### src/rtl/mem_stage_pkg.sv
// Shared definitions for the memory-access stage: widths, funct3 codes, FSM states.
// Latency: n/a (types, constants and one combinational helper).
// Backpressure: n/a.
package mem_stage_pkg;

    localparam int DEF_DATA_WIDTH = 32;
    localparam int DEF_ADDR_WIDTH = 5;

    // Load/store width codes (funct3)
    localparam logic [2:0] F3_B  = 3'b000;
    localparam logic [2:0] F3_H  = 3'b001;
    localparam logic [2:0] F3_W  = 3'b010;
    localparam logic [2:0] F3_BU = 3'b100;
    localparam logic [2:0] F3_HU = 3'b101;

    // Access FSM states
    typedef logic [0:0] state_t;
    localparam state_t ST_IDLE = 1'b0;
    localparam state_t ST_BUSY = 1'b1;

    // True when funct3 is a known width and the byte offset is naturally aligned for it.
    function automatic logic access_legal(input logic [2:0] funct3, input logic [1:0] off);
        case (funct3)
            F3_B, F3_BU: access_legal = 1'b1;
            F3_H, F3_HU: access_legal = ~off[0];
            F3_W:        access_legal = (off == 2'b00);
            default:     access_legal = 1'b0;
        endcase
    endfunction

endpackage

### src/rtl/mem_stage_load_align.sv
// Extracts and extends the addressed byte/halfword/word from a 32-bit bus read.
// Latency: purely combinational.
// Backpressure: none.
// Ports: rdata (bus word), addr_lo (byte offset), funct3 (width code), load_val (result).
module load_align
    import mem_stage_pkg::*;
(
    input  logic [31:0] rdata,
    input  logic [1:0]  addr_lo,
    input  logic [2:0]  funct3,
    output logic [31:0] load_val
);

    logic [7:0]  byte_sel;
    logic [15:0] half_sel;

    always_comb begin
        case (addr_lo)
            2'd0:    byte_sel = rdata[7:0];
            2'd1:    byte_sel = rdata[15:8];
            2'd2:    byte_sel = rdata[23:16];
            default: byte_sel = rdata[31:24];
        endcase
        half_sel = addr_lo[1] ? rdata[31:16] : rdata[15:0];
    end

    always_comb begin
        case (funct3)
            F3_B:    load_val = {{24{byte_sel[7]}}, byte_sel};
            F3_H:    load_val = {{16{half_sel[15]}}, half_sel};
            F3_W:    load_val = rdata;
            F3_BU:   load_val = {24'd0, byte_sel};
            F3_HU:   load_val = {16'd0, half_sel};
            default: load_val = 32'd0;
        endcase
    end

endmodule

### src/rtl/mem_stage.sv
// Pipeline MEM stage: legality check, D-bus request/ack handshake, load alignment, MEM/WB register.
// Latency: cache hit completes in the issue cycle (result on WB_* next edge); ack after k BUSY cycles costs k stall cycles.
// Backpressure: mem_stall (combinational, depends on dbus_ack) freezes EX/MEM and upstream while an access is outstanding.
// Ports: MEM_* from EX/MEM; dbus_* request/ack bus to the D-cache; mem_stall, mem_err (registered pulse); WB_* registered MEM/WB outputs.
module mem_stage
    import mem_stage_pkg::*;
#(
    parameter int DATA_WIDTH = DEF_DATA_WIDTH,
    parameter int ADDR_WIDTH = DEF_ADDR_WIDTH,
    parameter int TIMEOUT    = 64
) (
    input  logic                    clk,
    input  logic                    rst_n,

    input  logic                    MEM_Mem_r,
    input  logic                    MEM_Mem_w,
    input  logic                    MEM_Reg_w,
    input  logic [1:0]              MEM_WB_sel,
    input  logic [DATA_WIDTH-1:0]   MEM_Imm,
    input  logic [DATA_WIDTH-1:0]   MEM_PC_Plus_4,
    input  logic [DATA_WIDTH-1:0]   MEM_ALU_Result,
    input  logic [DATA_WIDTH-1:0]   MEM_Mem_W_Data,
    input  logic [ADDR_WIDTH-1:0]   MEM_Rd_Addr,
    input  logic [DATA_WIDTH/8-1:0] MEM_Mem_W_Strb,
    input  logic [2:0]              MEM_Funct3,

    output logic                    dbus_req,
    output logic                    dbus_we,
    output logic [DATA_WIDTH-1:0]   dbus_addr,
    output logic [DATA_WIDTH-1:0]   dbus_wdata,
    output logic [DATA_WIDTH/8-1:0] dbus_wstrb,
    input  logic                    dbus_ack,
    input  logic [DATA_WIDTH-1:0]   dbus_rdata,

    output logic                    mem_stall,
    output logic                    mem_err,

    output logic                    WB_Reg_w,
    output logic [1:0]              WB_WB_sel,
    output logic [ADDR_WIDTH-1:0]   WB_Rd_Addr,
    output logic [DATA_WIDTH-1:0]   WB_Imm,
    output logic [DATA_WIDTH-1:0]   WB_PC_Plus_4,
    output logic [DATA_WIDTH-1:0]   WB_ALU_Result,
    output logic [DATA_WIDTH-1:0]   WB_Mem_Data
);

    localparam int             CW       = (TIMEOUT > 2) ? $clog2(TIMEOUT) : 1;
    localparam logic [CW-1:0]  CNT_LAST = CW'(TIMEOUT - 1);

    state_t          state_q, state_d;
    logic [CW-1:0]   cnt_q;
    logic            acc, legal, is_load, cnt_last;
    logic            done, timeout, err_now;
    logic [DATA_WIDTH-1:0] load_val;

    assign acc      = MEM_Mem_r | MEM_Mem_w;
    assign legal    = access_legal(MEM_Funct3, MEM_ALU_Result[1:0]);
    assign is_load  = MEM_Mem_r & ~MEM_Mem_w;
    assign cnt_last = (cnt_q == CNT_LAST);

    // Bus fields are pure functions of the (stall-frozen) EX/MEM inputs, so they
    // stay stable for the whole time the request is outstanding.
    assign dbus_we    = MEM_Mem_w;
    assign dbus_addr  = {MEM_ALU_Result[DATA_WIDTH-1:2], 2'b00};
    assign dbus_wstrb = MEM_Mem_w ? MEM_Mem_W_Strb : '0;

    always_comb begin
        case (MEM_Funct3[1:0])
            2'b00:   dbus_wdata = {4{MEM_Mem_W_Data[7:0]}};
            2'b01:   dbus_wdata = {2{MEM_Mem_W_Data[15:0]}};
            default: dbus_wdata = MEM_Mem_W_Data;
        endcase
    end

    // Request / stall / completion decode. An ack in the last allowed BUSY
    // cycle is still a success; only the absence of ack there is a timeout.
    always_comb begin
        dbus_req  = 1'b0;
        mem_stall = 1'b0;
        done      = 1'b0;
        timeout   = 1'b0;
        state_d   = state_q;
        if (state_q == ST_BUSY) begin
            dbus_req = 1'b1;
            if (dbus_ack) begin
                done    = 1'b1;
                state_d = ST_IDLE;
            end else if (cnt_last) begin
                timeout = 1'b1;
                state_d = ST_IDLE;
            end else begin
                mem_stall = 1'b1;
            end
        end else if (acc && legal) begin
            dbus_req = 1'b1;
            if (dbus_ack) begin
                done = 1'b1;
            end else begin
                mem_stall = 1'b1;
                state_d   = ST_BUSY;
            end
        end
    end

    assign err_now = ((state_q == ST_IDLE) && acc && !legal) || timeout;

    // Wait counter is 0 on the first BUSY cycle and cleared whenever we leave BUSY.
    always_ff @(posedge clk or negedge rst_n) begin
        if (!rst_n) begin
            state_q <= ST_IDLE;
            cnt_q   <= '0;
        end else begin
            state_q <= state_d;
            if (state_q == ST_BUSY && state_d == ST_BUSY)
                cnt_q <= cnt_q + 1'b1;
            else
                cnt_q <= '0;
        end
    end

    load_align u_load_align (
        .rdata    (dbus_rdata),
        .addr_lo  (MEM_ALU_Result[1:0]),
        .funct3   (MEM_Funct3),
        .load_val (load_val)
    );

    // MEM/WB register. During a stall only the write enable is squashed; the
    // data fields hold. Failed accesses (illegal, misaligned, timed out) retire
    // as bubbles.
    always_ff @(posedge clk or negedge rst_n) begin
        if (!rst_n) begin
            mem_err       <= 1'b0;
            WB_Reg_w      <= 1'b0;
            WB_WB_sel     <= '0;
            WB_Rd_Addr    <= '0;
            WB_Imm        <= '0;
            WB_PC_Plus_4  <= '0;
            WB_ALU_Result <= '0;
            WB_Mem_Data   <= '0;
        end else begin
            mem_err <= err_now;
            if (mem_stall) begin
                WB_Reg_w <= 1'b0;
            end else begin
                WB_Reg_w      <= MEM_Reg_w & ~err_now;
                WB_WB_sel     <= MEM_WB_sel;
                WB_Rd_Addr    <= MEM_Rd_Addr;
                WB_Imm        <= MEM_Imm;
                WB_PC_Plus_4  <= MEM_PC_Plus_4;
                WB_ALU_Result <= MEM_ALU_Result;
                WB_Mem_Data   <= (is_load && done) ? load_val : '0;
            end
        end
    end

endmodule

### config.mk
export PLATFORM = ihp-sg13g2
export DESIGN_NAME = mem_stage
export DESIGN_NICKNAME = d
export VERILOG_FILES = /design/src/rtl/mem_stage_pkg.sv /design/src/rtl/mem_stage_load_align.sv /design/src/rtl/mem_stage.sv
export SDC_FILE = /design/constraint.sdc
export NUM_CORES = 1
export LEC_CHECK = 0
export ABC_AREA = 1
export BUFFER_PORTS_ARGS = -buffer_cell sg13g2_buf_2
export CORE_ASPECT_RATIO = 1.4
export CORE_MARGIN = 20
export CORE_UTILIZATION = 53
export CTS_CLUSTER_DIAMETER = 200
export DETAILED_ROUTE_END_ITERATION = 10
export GPL_ROUTABILITY_DRIVEN = 1
export PLACE_DENSITY = 0.95
export REMOVE_ABC_BUFFERS = 1
export SYNTH_ARGS = -nofsm -noshare
export SYNTH_HDL_FRONTEND = slang
export SYNTH_HIERARCHICAL = 1
export SYNTH_SLANG_ARGS = --single-unit
export TNS_END_PERCENT = 5
### constraint.sdc
create_clock -name clk -period 1.9 [get_ports clk]
set_input_delay 0.38 -clock clk [delete_from_list [all_inputs] [get_ports clk]]
set_output_delay 0.38 -clock clk [all_outputs]
set_load 0.005 [all_outputs]
# Word-level counts from Yosys, hierarchy flattened

Cells that the tools add are included.

Memories: 0
Register bits after elaboration: 144
ROM bits: 0
Latch bits: 0
Output and inout port bits: 208
Input port bits: 180
Memory bits (writable): 0

Reductions and logical operators: 12
Equal/unequal tests: 8
$mul: 0
Bitwise logic cells: 7
Div/mod/pow operators: 0
Multiplexer cells: 22
Magnitude comparators: 0
Add/sub/neg operators: 1
Shifts and indexed selects: 0

Operators with widths:

| operator            | number |
|---|---|
| $pmux 32 s5         | 1 |
| $pmux 32 s2         | 1 |
| $mux 32             | 1 |
| $pmux 8 s3          | 1 |
| $mux 16             | 1 |
| $mux 1              | 14 |
| $add 6x1->6 const B | 1 |
| $eq 3x3->1 const B  | 2 |
| $eq 6x6->1 const B  | 1 |
| $mux 6              | 1 |
| $logic_and 1x1->1   | 5 |
| $eq 2x1->1 const B  | 2 |
| $logic_not 2->1     | 2 |
| $mux 4              | 1 |
| $not 1->1           | 4 |
| $reduce_or 2->1     | 2 |
| $eq 3x1->1 const B  | 1 |
| $eq 3x2->1 const B  | 1 |
| $logic_not 3->1     | 1 |
| $pmux 1 s3          | 1 |
| $and 1x1->1         | 2 |
| $eq 2x2->1 const B  | 1 |
| $logic_not 1->1     | 1 |
| $logic_or 1x1->1    | 1 |
| $or 1x1->1          | 1 |

# Longest topological paths before layout

Gate-level depths: netlist of the first run.

Depth after elaboration: 9
Mapped depth: 11
Mapped depth without buffers: 9

# Hierarchy

Netlist of the first run, hierarchy kept.

Modules (own cells, without submodules):

| module     | cells each | area each (um^2) | times used |
|---|---|---|---|
| mem_stage  | 745        | 12693.5          | 1 |
| load_align | 158        | 1400.7           | 1 |

# Worst setup path after synthesis of the first run

No wires, ideal clock.

Kind: input -> output
Start: input port MEM_Funct3[1]
End: output port mem_stall
Arrival time: 1.083 ns
Slack: 0.437 ns
Stages on the path: 8
Cell sequence: buf_2 nand2b_1 nand2_1 nand3_1 buf_2 nand2_2 buf_16 buf_16

Longest elaborated chain between the ends: 6

Ends and longest elaborated chain:

| item                               | line                | RTL |
|---|---|---|
| start, declared                    | mem_stage.sv:25     | `input logic [2:0] MEM_Funct3,` |
| $eq 3x1->1 (tied with other cells) | mem_stage_pkg.sv:23 | `case (funct3)` |
| $reduce_or 2->1                    | mem_stage_pkg.sv:23 |  |
| $pmux 1 s3 (*)                     | mem_stage_pkg.sv:23 |  |
| $logic_and 1x1->1 (*)              | mem_stage.sv:94     | `end else if (acc && legal) begin` |
| $mux 1 (*)                         | mem_stage.sv:94     |  |
| $mux 1 (*)                         | mem_stage.sv:83     | `if (state_q == ST_BUSY) begin` |
| end, declared                      | mem_stage.sv:35     | `output logic mem_stall,` |

Mark *: on every way between the ends. The rest lies on a longest branch, timed or not.

# Final worst setup path of the first run

Start: register cnt_q[0]
End: register WB_Imm[1]

Longest elaborated chain between the ends: 4

Ends and longest elaborated chain:

| item                   | line             | RTL |
|---|---|---|
| start, declared        | mem_stage.sv:51  | `logic [CW-1:0] cnt_q;` |
| start signal, assigned | mem_stage.sv:115 | `cnt_q <= cnt_q + 1'b1;` |
| $eq 6x6->1             | mem_stage.sv:59  | `assign cnt_last = (cnt_q == CNT_LAST);` |
| $mux 1                 | mem_stage.sv:88  | `end else if (cnt_last) begin` |
| $mux 1                 | mem_stage.sv:85  | `if (dbus_ack) begin` |
| $mux 1                 | mem_stage.sv:83  |  |
| end signal, assigned   | mem_stage.sv:149 | `WB_Imm <= MEM_Imm;` |
| end, declared          | mem_stage.sv:41  | `output logic [DATA_WIDTH-1:0] WB_Imm,` |

No other way between the ends.
A chain may end at the register's enable or synchronous reset.

==> results.yml, run 1 <==
outcome:
  status: "finished with violations"
  violations: "fanout limit"
die:
  dieArea_um2: 41420
  floorplan.initialDensity_pct: 54.32
  core_area_um2: 25950
  die_w_um: 177.8
  io_pins: 388
  num_tap_cells: 0
  die-height_um: 233.0
  row_count: 50
setup_path:
  cpLargestDelayFamily: "buffers and inverters"
  path_cells: "nand2_2, nor3_2, nand3_1, nand2_1, buf_2, buf_1, buf_1, buf_1, nand3_1, nand2_1"
  cp_max_fo: 8
  crit_path_frequent_cell: "buf_1"
  path_class: "reg2reg"
  worstPathRequired_ns: 2.15
  max_stage_delay_ns: 0.21
  path_buf_inv: 4
  crit_arrival_ns: 1.90
  cp-start-kind: "flop"
  rr_startpoint: "cnt_q[0]"
  critPathCaptureType: "flop"
  worstSetupStartpoint: "cnt_q[0]"
  critPathSlowestCell: "dfrbpq_1"
power:
  p_leak_nw: 617.2
  p_int_mw: 7.475
  p_seq_share_pct: 48.6
  ir_worst_vdd_uv: 6210
  switchingPower_mw: 1.938
  power.share.clock_pct: 39.2
  combPwrFrac_pct: 12.2
  p_sw_share_pct: 20.58
  power_density_nw_per_um2: 499.8
worst_hold_path:
  worst_hold_path_type: "in2reg"
  worstHoldStart: "MEM_Imm[28]"
route:
  num_vias: 8165
  postRouteAntennaNets: 0
  avgRoutedWirePerCell_um: 31.33
  avgViaCountPerCell: 5.921
  drc: 0
  drtIter0Drc: 826
  routed_wl_um: 43200
  dr.pass1.iters: 4
finish:
  final_util_pct: 72.58
  final_cell_count_no_fill: 1379
  diodes: 0
  fillers: 1124
  design_area_um2: 18830
  layout-drive-gt1-share_pct: 41.70
  syn2layout_area_growth_pct: 33.61
  nNetsFinal: 1545
timing:
  period_minus_slack_ns: 1.644
  finalHoldViolCount: 0
  fmax_ghz: 0.6084
  setup_violations: 0
  slew_headroom_pct: 88.05
  worst_slew_pin_slew_ns: 0.2996
  drv_fanout: 1
  post-route-period-util_pct: 86.51
  report.final.slew_viol_count: 0
  skew_ns: 0.02882
  rsz0062_at_grt: "false"
placed_design:
  gp_congestion: 0.6366
  dp.cells: 1314
  placed_area_um2: 17240
  io_buffers: 385
  hpwlAfterDp_um: 33600
clocking:
  insertion_delay_ns: 0.38
  clk_path_buf_depth: 3
  postCtsHoldBufs: 0
  cts_num_sinks: 144
  clkTransAtPathRegs_ns: 0.03
  htreeDepth: 5
  cts_tree: "done"
  cts.repair.resized: 0
  postCtsSetupBuffers: 0
  cts_root_buffer: "buf_8"
  cts_made_buffers: 49
grt:
  grt_max_degree: 17
  grt_pass1_wl_um: 62010
  antenna_found_initial: 0
  grt_usage_pct: 13.57
  overflow: 0
  first_global_vias: 7764
synth:
  ys_seq_area_share_pct: 50.05
  ys_warn_count: 4
  yosys-top-cells-area: "dfrbpq_1 50%, nand2_1 15%, nand3_1 9.4%"
  ys_types: 27
  synth_top_area_cell: "dfrbpq_1"
  ys_ff_latch: 144
  syn_area_um2: 14090
  synth_cells: 903
  avgSynthCellArea_um2: 15.61
  synth_top_area_share_pct: 50.05
job:
  drv_cap: 0
-- layer usage --
metal	up-vias	wire, um	track usage [%]
Metal5	-	0	0
Metal3	422	17550	18.60
Metal4	0	2787	0.8958
Metal1	3880	-	-
Metal2	3863	22870	36.85
-- cell usage in the layout (no fill, tap or decap), types with 2 or more instances in the layout --
cell type,n
nor2_1,17
dfrbpq_1,144
nand2_2,118
nand3_1,146
buf_4,3
mux2_1,8
nor3_1,5
nand2b_1,7
inv_1,46
buf_2,394
nand2_1,295
nor2b_1,2
tielo,2
a21oi_1,12
o21ai_1,14
buf_8,39
buf_16,16
buf_1,102
-- state kept, by name, summed over array words and instances, names as in the netlist --
name / flops
WB_WB_sel: 2
WB_PC_Plus_4: 32
WB_Mem_Data: 32
WB_ALU_Result: 32
mem_err: 1
WB_Rd_Addr: 5
state_q: 1
WB_Reg_w: 1
cnt_q: 6
WB_Imm: 32
-- cell type report --
class / instances / area, um2 / area share (%)
Sequential cell: 144 / 7054 / 37.46
Inverter: 32 / 192.3 / 1.021
Timing Repair Buffer: 505 / 4500 / 23.89
Multi-Input combinational cell: 631 / 5479 / 29.10
Clock buffer: 49 / 1504 / 7.987
Tie cell: 2 / 14.52 / 0.07708
Clock inverter: 16 / 87.09 / 0.4625
-- metrics by stage --
stage | setup WS (ns) | hold slack, ns | TNS, ns | total power [mW]
6_report | 0.2563 | 0.1759 | 0 | 9.413
5_1_grt | 0.09554 | 0.1167 | 0 | 9.676
4_1_cts | 0.2480 | 0.1601 | 0 | 9.393
3_5_place_dp | 0.1496 | 0.2774 | 0 | 5.696
3_3_place_gp | 0.2588 | 0.2714 | 0 | 5.636
2_1_floorplan | -3.134 | 0.2590 | -420.49 | 5.028
-- final timing paths --
| kind | to | slack (ns) | cells after the start |
|---|---|---|---|
| setup / recovery | WB_Imm[1] | 0.26 | 10 |
| hold / removal | WB_Imm[28] | 0.18 | 3 |
| setup reg to reg | WB_Imm[1] | 0.26 | 10 |
| hold reg to reg | WB_ALU_Result[12] | 0.28 | 2 |
| max in group asynchronous | WB_ALU_Result[11] | 1.06 | 4 |
| min in group asynchronous | WB_Mem_Data[25] | 0.31 | 2 |
-- cell usage after synthesis (all sizes together) --
master / n
a21oi: 13
buf: 95
dfrbpq: 144
inv: 32
mux2: 8
nand2: 413
nand2b: 8
nand3: 146
nand3b: 1
nand4: 1
nor2: 17
nor2b: 2
nor3: 6
o21ai: 14
tielo: 1
xnor2: 1
xor2: 1
-- worst min-delay path, delay by kind of cell --
family	cells	cell delay (ns)
and+or+nand+nor	2	0.08
buffers and inverters	1	0.06
-- power by group through the flow --
stage	clock (mW)	combinational (mW)	sequential (mW)
after floorplan	0	0.448	4.58
after global placement	0	1.06	4.57
after detailed placement	0	1.11	4.59
after CTS	3.68	1.14	4.57
after global routing	3.85	1.24	4.59
final	3.69	1.15	4.58
-- logic make-up after synthesis --
family	after synthesis	synth area share (%)
AO/OA/AOI/OAI	27	1.777
multiplexers	8	1.030
buffers and inverters	127	11.02
other	1	0.05149
XOR/XNOR	2	0.2060
flip-flops	144	50.05
AND/OR/NAND/NOR	594	35.87
No activity file was read; power rests on OpenSTA's default activity.
==> run 2, diff against run 1 <==
--- a/config.mk
+++ b/config.mk
@@ -5,11 +5,10 @@
 export SDC_FILE = /design/constraint.sdc
 export NUM_CORES = 1
 export LEC_CHECK = 0
-export ABC_AREA = 1
 export BUFFER_PORTS_ARGS = -buffer_cell sg13g2_buf_2
 export CORE_ASPECT_RATIO = 1.4
 export CORE_MARGIN = 20
-export CORE_UTILIZATION = 53
+export CORE_UTILIZATION = 51
 export CTS_CLUSTER_DIAMETER = 200
 export DETAILED_ROUTE_END_ITERATION = 10
 export GPL_ROUTABILITY_DRIVEN = 1
==> run 2 against run 1 <==
  * The run still ends with fanout limit unresolved
  * Critical path type is now reg2out
  * Sequential power decreased by 4%
  * Non-clock buffer count decreased by 32
  * Area after synthesis down 9.1%
  * Largest cell class unchanged
==> results.yml, run 2 <==
finish:
  final_util_pct: 73.54
  mostFrequentLayoutCell: "buf_2"
  design_area_um2: 17800
  nNetsFinal: 1242
  mostFrequentLayoutCells: "395 x buf_2, 144 x dfrbpq_1, 134 x mux2_1"
  syn2layout_area_growth_pct: 39.01
  final_cell_count_no_fill: 1076
  diodes: 0
  layout-drive-gt1-share_pct: 43.12
clocking:
  clk_path_buf_depth: 3
  htreeDepth: 5
  clkTransAtPathRegs_ns: 0.03
  cts_root_buffer: "buf_8"
  postCtsSetupBuffers: 0
  postCtsHoldBufs: 0
  cts_tree: "done"
  cts_num_sinks: 144
  insertion_delay_ns: 0.36
  cts_made_buffers: 49
  cts.repair.resized: 0
synth:
  synth_cells: 618
  avgSynthCellArea_um2: 20.72
  ys_ff_latch: 144
  synth_top_area_cell: "dfrbpq_1"
  synthFlopType: "dfrbpq_1"
  synth_top_area_share_pct: 55.08
  synthTopCellsByCount: "144 x dfrbpq_1, 134 x mux2_1, 56 x buf_1"
  ys_types: 30
  ys_seq_area_share_pct: 55.08
  yosys-top-cells-area: "dfrbpq_1 55%, mux2_1 19%, buf_8 3.3%"
  ys_warn_count: 4
  syn_area_um2: 12810
  synth.most_common_cell: "dfrbpq_1"
grt:
  grt_usage_pct: 12.35
  overflow: 0
  grt_pass1_wl_um: 53280
  grt_max_degree: 17
  antenna_found_initial: 0
  first_global_vias: 6354
route:
  avgRoutedWirePerCell_um: 34.91
  num_vias: 6414
  avgViaCountPerCell: 5.961
  drtIter0Drc: 355
  postRouteAntennaNets: 0
  dr.pass1.iters: 4
  drc: 0
  routed_wl_um: 37560
setup_path:
  cp-start-kind: "flop"
  r2r_cells: 6
  critPathCaptureType: "output pin"
  crit_arrival_ns: 1.29
  worstPathRequired_ns: 1.52
  cp_max_fo: 8
  path_class: "reg2out"
timing:
  slew_headroom_pct: 86.40
  rsz0062_at_grt: "false"
  finalHoldViolCount: 0
  skew_ns: 0.005835
  tns_ns: 0
  report.final.slew_viol_count: 0
  setup_violations: 0
  fmax_ghz: 0.5978
  post-route-period-util_pct: 88.05
  period_minus_slack_ns: 1.673
  drv_fanout: 1
  worst_slew_pin_slew_ns: 0.3409
die:
  io_pins: 388
  row_count: 48
  die-height_um: 227.5
  core_area_um2: 24210
  die_w_um: 173.9
  floorplan.initialDensity_pct: 52.90
  num_tap_cells: 0
  dieArea_um2: 39570
power:
  ir_worst_vdd_uv: 4533
  p_seq_share_pct: 48.7
  switchingPower_mw: 1.669
  combPwrFrac_pct: 11.0
  power.share.clock_pct: 40.3
  power_density_nw_per_um2: 508.5
  p_leak_nw: 573.3
  p_sw_share_pct: 18.43
  p_int_mw: 7.385
  power.total_mw: 9.054
worst_hold_path:
  worst_hold_path_type: "in2reg"
  hold_depth: 3
placed_design:
  placed_area_um2: 16210
  dp.cells: 1011
  hpwlAfterDp_um: 29960
  io_buffers: 385
  gp_congestion: 0.6773
outcome:
  status: "finished with violations"
  violations: "fanout limit"
job:
  drv_cap: 0
[run 2: worst max-delay path, cell delays in order (launching register included)]
cell and delay (ns):
dfrbpq_1 0.21, and4_1 0.13, and4_1 0.11, nor4_2 0.21
buf_8 0.17, buf_2 0.10
[run 2: layout make-up]
type                    count  area [um2]
repair buffers            473        4326
fillers                   967        6407
tie cells                   2       14.52
inverters                  38       206.8
multi-input cells         354        4612
clock buffers              49        1504
clock inverters            16       87.09
flip-flops and latches    144        7054
[run 2: cells by family after synthesis]
group / Yosys count / share of synthesized area, %
and+or+nand+nor: 130 / 9.152
buffers and inverters: 119 / 8.854
AOI/OAI and AO/OA: 84 / 7.009
DFF: 144 / 55.08
other: 1 / 0.05667
xor gates and xnor gates: 5 / 0.5667
muxes: 135 / 19.28
[run 2: stage by stage]
stage          hold slack, ns  worst slack (ns)
2_1_floorplan          0.2809            -3.569
5_1_grt                0.1595            0.1262
3_3_place_gp           0.2981            0.2499
6_report               0.1843            0.2271
3_5_place_dp           0.3007            0.2040
4_1_cts                0.1609            0.1862
[run 2: final timing paths]
path | start | slack (ns) | endpoint
max | cnt_q[0] | 0.23 | mem_stall
min | MEM_Reg_w | 0.18 | WB_Reg_w
max reg2reg | cnt_q[0] | 0.52 | WB_ALU_Result[15]
min reg2reg | WB_Mem_Data[10] | 0.31 | WB_Mem_Data[10]
max in group asynchronous | rst_n | 1.03 | WB_ALU_Result[3]
min in group asynchronous | rst_n | 0.25 | WB_Imm[15]
[run 2: power by group through the flow]
stage / clock [mW] / combinational (mW) / sequential, mW
floorplan: 0 / 0.478 / 4.42
global placement: 0 / 0.950 / 4.41
detailed placement: 0 / 0.976 / 4.43
CTS: 3.66 / 0.994 / 4.40
global route: 3.81 / 1.06 / 4.42
finish: 3.65 / 0.996 / 4.41
[run 2: routing by layer]
metal   GRT usage, %  vias up  part of all wire, %  wire length [um]
Metal2         31.79     3092                   53             19730
Metal3         18.62      222                   44             16400
Metal5             0        -                    0                 0
Metal1             -     3100                    -                 -
Metal4        0.6690        0                  3.8              1431
==> run 3, diff against run 2 <==
--- a/config.mk
+++ b/config.mk
@@ -8,11 +8,11 @@
 export BUFFER_PORTS_ARGS = -buffer_cell sg13g2_buf_2
 export CORE_ASPECT_RATIO = 1.4
 export CORE_MARGIN = 20
-export CORE_UTILIZATION = 51
+export CORE_UTILIZATION = 40
 export CTS_CLUSTER_DIAMETER = 200
 export DETAILED_ROUTE_END_ITERATION = 10
 export GPL_ROUTABILITY_DRIVEN = 1
-export PLACE_DENSITY = 0.95
+export PLACE_DENSITY = 0.82
 export REMOVE_ABC_BUFFERS = 1
 export SYNTH_ARGS = -nofsm -noshare
 export SYNTH_HDL_FRONTEND = slang
==> run 3 against run 2 <==
  * Cell count shrank 0.46%
  * Clock skew grew 0.013 ns
  * Setup slack got worse by 0.014 ns
  * Via count down 7.2%
  * The run still ends with fanout limit unresolved
  * Count of clock-buffer cells in the layout unchanged
  * Critical path type is now in2out
  * Design area fell by 0.80%
  * Critical path depth is 1 higher
  * Worst hold slack worse by 0.024 ns
==> results.yml, run 3 (synthesized netlist as in run 2, its figures left out) <==
outcome:
  status: "finished with violations"
  violations: "fanout limit"
finish:
  fillers: 1588
  mostFrequentLayoutCell: "buf_2"
  layout-drive-gt1-share_pct: 42.39
  syn2layout_area_growth_pct: 37.90
  final_util_pct: 56.36
  nNetsFinal: 1237
  multi_input_area_um2: 4612
  mostFrequentLayoutCells: "393 x buf_2, 144 x dfrbpq_1, 134 x mux2_1"
  regArea_um2: 7054
  diodes: 0
power:
  power_density_nw_per_um2: 506.6
  p_sw_share_pct: 17.69
  switchingPower_mw: 1.583
  ir_worst_vdd_uv: 5333
  power.share.clock_pct: 40.3
  p_int_mw: 7.363
  p_seq_share_pct: 49.1
  combPwrFrac_pct: 10.6
  p_leak_nw: 1010
clocking:
  postCtsHoldBufs: 0
  htreeDepth: 5
  insertion_delay_ns: 0.37
  cts_tree: "done"
  clk_path_buf_depth: 3
  clkTransAtPathRegs_ns: 0.03
  cts.repair.resized: 0
  postCtsSetupBuffers: 0
  cts_num_sinks: 144
  cts_root_buffer: "buf_8"
  cts_made_buffers: 49
route:
  dr.pass1.iters: 4
  route.metal3.wl_um: 16780
  routed_wl_um: 35270
  drc: 0
  metal4_length_um: 540
  num_vias: 5955
  avgRoutedWirePerCell_um: 32.93
  metal2_length_um: 17950
  drtIter0Drc: 284
  postRouteAntennaNets: 0
  avgViaCountPerCell: 5.560
timing:
  worst_slew_pin_slew_ns: 0.2498
  fmax_ghz: 0.5926
  period_minus_slack_ns: 1.687
  post-route-period-util_pct: 88.81
  drv_fanout: 1
  slew_headroom_pct: 90.04
  skew_ns: 0.01842
  report.final.slew_viol_count: 0
  finalHoldViolCount: 0
  fin_ws_ns: 0.2126
  fin_hold_ws_ns: 0.1604
  tns_ns: 0
  rsz0062_at_grt: "false"
  setup_violations: 0
die:
  dieArea_um2: 48140
  floorplan.initialDensity_pct: 40.87
  core_area_um2: 31330
  die_w_um: 191.2
  io_pins: 388
  row_count: 55
  num_tap_cells: 0
  die-height_um: 251.7
placed_design:
  hpwlAfterDp_um: 29090
  gp_congestion: 0.6488
  preCtsSetupSlack_ns: 0.1792
  io_buffers: 385
setup_path:
  crit_arrival_ns: 1.31
  path_class: "in2out"
  cp_max_fo: 8
  critPathCaptureType: "output pin"
  cp-start-kind: "primary input"
  worstPathRequired_ns: 1.52
grt:
  overflow: 0
  grt_pass1_wl_um: 50030
  first_global_vias: 6370
  grt_max_degree: 17
  antenna_found_initial: 0
  grt_usage_pct: 9.502
job:
  drv_cap: 0
worst_hold_path:
  worst_hold_path_type: "in2reg"
-- run 3: worst max-delay path, stage by stage --
cell	delay, ns
buf_2	0.11
buf_1	0.19
buf_1	0.15
buf_1	0.19
mux2_1	0.20
buf_2	0.08
-- run 3: through the flow --
stage | area [um2] | total power [mW] | instances
2_1_floorplan | 11890 | 4.896 | 538
3_3_place_gp | 16070 | 5.341 | 1006
3_5_place_dp | 16070 | 5.365 | 1006
4_1_cts | 17660 | 8.987 | 1071
5_1_grt | 17660 | 9.227 | 1071
6_report | 17660 | 8.947 | 1071
-- run 3: path summary, 6_finish.rpt --
| kind | startpoint | endpoint | slack [ns] | cells after the start |
|---|---|---|---|---|
| worst max-delay path | MEM_Funct3[1] | dbus_wdata[21] | 0.21 | 6 |
| worst min-delay path | MEM_Reg_w | WB_Reg_w | 0.16 | 3 |
| worst min register to register | WB_Mem_Data[25] | WB_Mem_Data[25] | 0.31 | 1 |
| worst max register to register | cnt_q[0] | WB_Imm[10] | 0.46 | 6 |
| max in group asynchronous | rst_n | WB_PC_Plus_4[25] | 0.99 | 4 |
| min in group asynchronous | rst_n | WB_ALU_Result[14] | 0.29 | 1 |
-- run 3: cell type report --
| cell class | instances | share of cell area [%] |
|---|---|---|
| clock inverter | 16 | 0.4931 |
| tie | 2 | 0.08219 |
| inverter | 38 | 1.171 |
| sequential | 144 | 39.94 |
| timing repair buffer | 468 | 23.68 |
| multi-input combinational | 354 | 26.11 |
| clock buffer | 49 | 8.517 |
-- run 3: power groups by stage --
stage,registers (mW),logic [mW],clock network (mW)
after detailed placement,4.42,0.942,0
final,4.40,0.945,3.61
after CTS,4.40,0.951,3.64
after floorplan,4.42,0.478,0
after global placement,4.42,0.923,0
after global routing,4.41,1.02,3.79
-- run 3: routing by layer --
metal	up-vias	GRT usage, %	share of wire [%]
Metal2	2787	23.33	51
Metal1	3083	-	-
Metal3	85	15.57	48
Metal4	0	0	1.5
Metal5	-	0	0
